[src/rtl/mips_pkg.sv]
// Shared MIPS decode constants and the operand-B source classification
// used by the operand fetch stage.
package mips_pkg;

    // Primary opcodes (ins[31:26])
    localparam logic [5:0] OPC_RTYPE = 6'd0;
    localparam logic [5:0] OPC_BEQ   = 6'd4;
    localparam logic [5:0] OPC_BNE   = 6'd5;
    localparam logic [5:0] OPC_ADDI  = 6'd8;
    localparam logic [5:0] OPC_ADDIU = 6'd9;
    localparam logic [5:0] OPC_SLTI  = 6'd10;
    localparam logic [5:0] OPC_SLTIU = 6'd11;
    localparam logic [5:0] OPC_ANDI  = 6'd12;
    localparam logic [5:0] OPC_ORI   = 6'd13;
    localparam logic [5:0] OPC_XORI  = 6'd14;
    localparam logic [5:0] OPC_LW    = 6'd35;
    localparam logic [5:0] OPC_SW    = 6'd43;

    // R-type function codes (ins[5:0])
    localparam logic [5:0] FN_SLL  = 6'h00;
    localparam logic [5:0] FN_SRL  = 6'h02;
    localparam logic [5:0] FN_SRA  = 6'h03;
    localparam logic [5:0] FN_SLLV = 6'h04;
    localparam logic [5:0] FN_SRLV = 6'h06;
    localparam logic [5:0] FN_SRAV = 6'h07;
    localparam logic [5:0] FN_ADD  = 6'h20;
    localparam logic [5:0] FN_ADDU = 6'h21;
    localparam logic [5:0] FN_SUB  = 6'h22;
    localparam logic [5:0] FN_SUBU = 6'h23;
    localparam logic [5:0] FN_AND  = 6'h24;
    localparam logic [5:0] FN_OR   = 6'h25;
    localparam logic [5:0] FN_XOR  = 6'h26;
    localparam logic [5:0] FN_NOR  = 6'h27;
    localparam logic [5:0] FN_SLT  = 6'h2A;
    localparam logic [5:0] FN_SLTU = 6'h2B;

    // Where the second source operand comes from
    typedef enum logic [1:0] {
        REG  = 2'd0,  // GPR[rt]
        SEXT = 2'd1,  // sign-extended imm16
        ZEXT = 2'd2,  // zero-extended imm16
        NONE = 2'd3   // unsupported opcode: both operands forced to zero
    } src2_kind_e;

    // Classify an opcode by its second-operand source
    function automatic src2_kind_e src2_kind(input logic [5:0] opc);
        src2_kind_e k;
        case (opc)
            OPC_RTYPE, OPC_BEQ, OPC_BNE:                    k = REG;
            OPC_ADDI, OPC_ADDIU, OPC_SLTI, OPC_SLTIU,
            OPC_LW, OPC_SW:                                 k = SEXT;
            OPC_ANDI, OPC_ORI, OPC_XORI:                    k = ZEXT;
            default:                                        k = NONE;
        endcase
        return k;
    endfunction

endpackage

[src/rtl/mips_regfile.sv]
// 32x32 general register file: two combinational read ports, one
// synchronous write port, register 0 hardwired to zero.
module mips_regfile
    import mips_pkg::*;
(
    input  logic        clk,
    input  logic        rst,
    input  logic [4:0]  ra_addr,
    output logic [31:0] ra_data,
    input  logic [4:0]  rb_addr,
    output logic [31:0] rb_data,
    input  logic        we,
    input  logic [4:0]  wa,
    input  logic [31:0] wd
);

    logic [31:0] regs [32];

    // Clear everything on reset; otherwise write any register except $0
    always_ff @(posedge clk) begin
        if (rst) begin
            for (int i = 0; i < 32; i++) begin
                regs[i] <= '0;
            end
        end else if (we && (wa != 5'd0)) begin
            regs[wa] <= wd;
        end
    end

    // $0 reads as zero regardless of array contents
    assign ra_data = (ra_addr == 5'd0) ? 32'd0 : regs[ra_addr];
    assign rb_data = (rb_addr == 5'd0) ? 32'd0 : regs[rb_addr];

endmodule

[src/rtl/mips_operand_fetch.sv]
// MIPS operand fetch stage: decodes the source operands of an instruction,
// reads the register file and registers a {ins, regA, regB} bundle for the
// ALU behind a one-deep valid/ready output register.
//
// Handshake: a transfer happens on a rising edge where valid && ready are
// both high; valid never depends on ready, and an offered bundle stays
// stable until it is taken.
//
// Build option: define OPFETCH_WB_BYPASS_EN to forward a same-cycle
// write-back into the captured operands instead of stalling the input.
module mips_operand_fetch
    import mips_pkg::*;
(
    input  logic        clk,
    input  logic        rst,
    input  logic        in_valid,
    input  logic [31:0] in_ins,
    output logic        in_ready,
    input  logic        wb_en,
    input  logic [4:0]  wb_addr,
    input  logic [31:0] wb_data,
    output logic        out_valid,
    input  logic        out_ready,
    output logic [31:0] out_ins,
    output logic [31:0] out_regA,
    output logic [31:0] out_regB,
    output logic [31:0] issue_cnt
);

    logic [4:0]  rs;
    logic [4:0]  rt;
    src2_kind_e  kind;
    logic [31:0] rf_a;
    logic [31:0] rf_b;
    logic [31:0] rs_val;
    logic [31:0] rt_val;
    logic [31:0] src1;
    logic [31:0] src2;
    logic [31:0] opa;
    logic [31:0] opb;
    logic        wb_live;
    logic        hit_rs;
    logic        hit_rt;
    logic        stall;
    logic        accept;
    logic        fire;

    assign rs   = in_ins[25:21];
    assign rt   = in_ins[20:16];
    assign kind = src2_kind(in_ins[31:26]);

    mips_regfile u_regfile (
        .clk     (clk),
        .rst     (rst),
        .ra_addr (rs),
        .ra_data (rf_a),
        .rb_addr (rt),
        .rb_data (rf_b),
        .we      (wb_en),
        .wa      (wb_addr),
        .wd      (wb_data)
    );

    // A write this cycle collides with a source the instruction actually reads
    assign wb_live = wb_en && (wb_addr != 5'd0);
    assign hit_rs  = wb_live && (wb_addr == rs);
    assign hit_rt  = wb_live && (kind == REG) && (wb_addr == rt);

`ifdef OPFETCH_WB_BYPASS_EN
    assign stall  = 1'b0;
    assign rs_val = hit_rs ? wb_data : rf_a;
    assign rt_val = hit_rt ? wb_data : rf_b;
`else
    // Hold the instruction off one cycle so it reads the committed value
    assign stall  = hit_rs || hit_rt;
    assign rs_val = rf_a;
    assign rt_val = rf_b;
`endif

    // Select the second source by opcode class; unsupported opcodes read zeros
    always_comb begin
        src1 = rs_val;
        src2 = rt_val;
        case (kind)
            SEXT: src2 = {{16{in_ins[15]}}, in_ins[15:0]};
            ZEXT: src2 = {16'd0, in_ins[15:0]};
            NONE: begin
                src1 = '0;
                src2 = '0;
            end
            default: ;
        endcase
    end

    // ALU port contract: operands swap whenever the rs field is nonzero
    assign opa = (rs == 5'd0) ? src1 : src2;
    assign opb = (rs == 5'd0) ? src2 : src1;

    assign in_ready = !rst && (!out_valid || out_ready) && !stall;
    assign accept   = in_valid && in_ready;
    assign fire     = out_valid && out_ready;

    // Output bundle register and handshake counter
    always_ff @(posedge clk) begin
        if (rst) begin
            out_valid <= 1'b0;
            out_ins   <= '0;
            out_regA  <= '0;
            out_regB  <= '0;
            issue_cnt <= '0;
        end else begin
            if (fire) begin
                issue_cnt <= issue_cnt + 32'd1;
            end
            if (accept) begin
                out_valid <= 1'b1;
                out_ins   <= in_ins;
                out_regA  <= opa;
                out_regB  <= opb;
            end else if (fire) begin
                out_valid <= 1'b0;
            end
        end
    end

endmodule

[config.mk]
export PLATFORM = asap7
export DESIGN_NAME = mips_operand_fetch
export DESIGN_NICKNAME = d
export VERILOG_FILES = /design/src/rtl/mips_pkg.sv /design/src/rtl/mips_regfile.sv /design/src/rtl/mips_operand_fetch.sv
export SDC_FILE = /design/constraint.sdc
export NUM_CORES = 2
export LEC_CHECK = 0
export BUFFER_PORTS_ARGS = -buffer_cell BUFx2_ASAP7_75t_R
export CAP_MARGIN = 0
export CORE_ASPECT_RATIO = 1.5
export CORE_MARGIN = 2
export CORE_UTILIZATION = 25
export CORNER = BC
export CTS_CLUSTER_DIAMETER = 40
export DETAILED_ROUTE_END_ITERATION = 16
export PLACE_DENSITY = 0.37
export SYNTH_ARGS = -nofsm -noshare
export SYNTH_HDL_FRONTEND = slang
export SYNTH_SLANG_ARGS = --single-unit
[constraint.sdc]
# times in ps, capacitances in fF
create_clock -name clk -period 665 [get_ports clk]
set_input_delay 99.75 -clock clk [delete_from_list [all_inputs] [get_ports clk]]
set_output_delay 99.75 -clock clk [all_outputs]
set_load 3 [all_outputs]
==> reports/results.tsv <==
stage	metric	value	unit
cts	CTS max path bufs	3	
synthesis	Synth cell types	36	
timing	Finish-stage setup viols	0	
critical_path	endpoint class of the critical path	primary output	
synthesis	Synth area leaders	DFFHQNx1, OA21x2, OAI21x1	
synthesis	Synth area leader	DFFHQNx1	
route	drt pass-1 iters	7	
placement	gpl congestion	0.577	
timing	Tcrit/Tclk final	81.6	%
synthesis	Post-synth top cells	DFFHQNx1, OA21x2, BUFx2	
cts	TritonCTS clock tree	done	
synthesis	most frequent cell after synthesis	DFFHQNx1	
timing	Final TNS setup	0	ps
route	DRT Wirelength	43.7	mm
critical_path	largest fanout on the critical path	50	
route	routed len/inst	5.32	um
job	max cap viols	0	
cts	worst skew pair latency	88	ps
synthesis	syn_nets	7847	
floorplanning	Die Wd	54.5	um
finish	share of layout cells above drive strength 1	38.0	%
cts	depth of the CTS H-tree	2	
timing	Slew Viols, Final	0	
worst_hold_path	Hold Path Cell Cnt	3	
finish	FILL cells	16700	
synthesis	Post-Syn Area per Cell	0.123	um^2
power	PwrDens	6200	nW/um^2
finish	Final Non-Filler Cells	8220	
route	routed via count	79800	
global_routing	GRT busiest layer	M3	
power	Leakage Power	677	nW
cts	CTS Buf Count	60	
critical_path	Req. time, crit path	565	ps
status	status	finished, final reports clean	
cts	CTS Root Cell	BUFx16f	
synthesis	register area share after synthesis	34.1	%
floorplanning	Starting Density	25.1	%
cts	Post-CTS Setup Repair Bufs	0	
synthesis	Ys Warns	1	
floorplanning	Ports	204	
finish	number of diodes	0	
worst_hold_path	Hold Path Class	input port to flop	
placement	dpl cells	8104	
critical_path	worst-path cell chain	BUFx3 -> NOR2x1 -> NAND2x1 -> OA21x2 -> OAI21x1 -> AND3x1 -> BUFx2	
timing	RSZ-0062 raised after global routing	false	
cts	post-cts gate resize count	0	
route	antenna-violating nets left	0	
cts	# hold bufs at CTS	0	
global_routing	Global Route Usage Sum	11.5	%
global_routing	M3 GRT Util	26.6	%
synthesis	Yosys top cell area share	34.1	%
finish	P&R area growth vs syn	3.41	%
timing	post-layout min period	543	ps
timing	Fmax	1840	MHz
global_routing	first-pass GRT wire length	56.3	mm
timing	Worst-Margin Slew	313	ps
route	DRC Markers	0	
global_routing	largest net degree at the start of global routing	115	
synthesis	Synth Flop Type	DFFHQNx1	
placement	hpwl dp	26.4	mm
critical_path	r2r worst-path depth	6	
critical_path	CP max stage delay	88	ps
floorplanning	die height	79.8	um
critical_path	crit path kind	input port to primary output	
critical_path	CP arrival	443	ps
synthesis	#FFs+latches synth	1121	
critical_path	nature of the critical path startpoint	input port	
placement	number of buffers added on ports	203	
route	via/cell ratio	9.70	
power	Max VDD drop	3.75	mV
critical_path	Slowest cell on crit path	NOR2x1	
cts	CTS clock-pin slew for the worst setup and hold paths	14	ps
route	initial DRC count	1722	
global_routing	Global Route M4 Usage	2.20	%
timing	relative slew slack	2.15	%
synthesis	Post-Syn Instances	7773	
global_routing	GRT M2 Usage	23.9	%
finish	post-layout net count	7402	
floorplanning	DIE AREA	4350	um^2
global_routing	grt total ovfl	0	
timing	Final Hold Viols	0	
critical_path	reg-to-reg slack, setup	295	ps
floorplanning	Core Rows	280	
cts	Num Clock Sinks	1121	
timing	skew final	12.4	ps
synthesis	Post-synth ARST share	0	%
global_routing	vias in the first global route	64900	
floorplanning	core area	3810	um^2
synthesis	Synth Cell Area	958	um^2
-- per-layer routing --
| layer | vias up | wire (um) | share of wire, % |
|---|---|---|---|
| M7 | - | 0 | 0 |
| M6 | 2 | 0 | 0 |
| M5 | 4 | 1320 | 3.0 |
| M4 | 513 | 3130 | 7.2 |
| M3 | 4907 | 23500 | 54 |
| M2 | 47600 | 15800 | 36 |
| M1 | 26800 | - | - |
-- where the power goes --
part	total [mW]	switching (mW)	internal, mW
logic	0.983	0.590	0.392
registers	2.63	0.0312	2.60
clock network	2.53	1.04	1.49
-- sequential cells by signal (all words and copies together) (netlist names) --
name	count
issue_cnt	32
out_ins	32
out_regA	32
out_regB	32
out_valid	1
u_regfile.regs	992
-- worst paths after layout --
| path | from | end |
|---|---|---|
| max reg2reg | out_valid$_SDFFE_PP0P_ | out_regB[24]$_SDFFE_PP0P_ |
| min reg2reg | issue_cnt[15]$_SDFFE_PP0P_ | issue_cnt[15]$_SDFFE_PP0P_ |
| min | out_ready | issue_cnt[0]$_SDFFE_PP0P_ |
| max | wb_addr[1] | in_ready |
-- final cells by class --
cell class / count / area [um^2] / share of cell area, %
multi-input combinational: 5188 / 542 / 54.7
sequential: 1121 / 327 / 33.0
timing repair buffer: 401 / 37.6 / 3.80
clock buffer: 97 / 32.8 / 3.31
inverter: 556 / 24.6 / 2.48
tap: 842 / 24.6 / 2.48
clock inverter: 15 / 1.94 / 0.196
-- logic make-up (layout without fill, tap and decap cells) --
family | Yosys count | in the layout | synth area share [%]
compound gates | 3486 | 3486 | 40.4
xor+xnor | 23 | 23 | 0.390
flops | 1121 | 1121 | 34.1
simple gates | 1679 | 1679 | 15.6
buf+inv | 1464 | 1069 | 9.46
-- layout by cell type (no fill, tap or decap), types with 7 or more instances in the layout --
| cell type | instances |
|---|---|
| NAND2x1 | 490 |
| NOR2x1 | 88 |
| OA21x2 | 1005 |
| AOI21x1 | 43 |
| AOI211x1 | 81 |
| AND3x1 | 113 |
| INVx3 | 19 |
| BUFx12 | 15 |
| BUFx16f | 9 |
| AO22x1 | 11 |
| AO32x1 | 324 |
| OAI22x1 | 14 |
| OAI21x1 | 654 |
| OR2x2 | 124 |
| AND2x2 | 468 |
| INVx1 | 546 |
| AO221x1 | 47 |
| AOI221x1 | 30 |
| DFFHQNx1 | 1121 |
| AO21x1 | 587 |
| BUFx2 | 202 |
| BUFx3 | 123 |
| OR3x1 | 192 |
| AOI22x1 | 65 |
| OR4x1 | 149 |
| XNOR2x2 | 20 |
| OA222x2 | 7 |
| BUFx4f | 13 |
| NAND2x2 | 26 |
| OR5x1 | 10 |
| BUFx24 | 59 |
| OA211x2 | 609 |
| BUFx6f | 72 |
-- critical path, delay by kind of cell --
| family | cells | cell delay, ps |
|---|---|---|
| compound gates | 2 | 70 |
| buf+inv | 2 | 36 |
| simple gates | 3 | 144 |
-- through the flow --
stage / power (mW) / cell area, um^2 / utilization [%] / hold WS [ps] / setup WS [ps]
finish: 6.14 / 990 / 26.0 / 36.6 / 122
floorplan: 3.45 / 958 / - / 37.3 / 297
global route: 6.26 / 990 / 26.0 / 25.3 / 108
detailed placement: 3.68 / 954 / 25.0 / 41.0 / 115
CTS: 6.15 / 989 / 25.9 / 9.33 / 150
global placement: 3.68 / 954 / 25.0 / 41.2 / 124
Power figures use the tool's default switching activity.
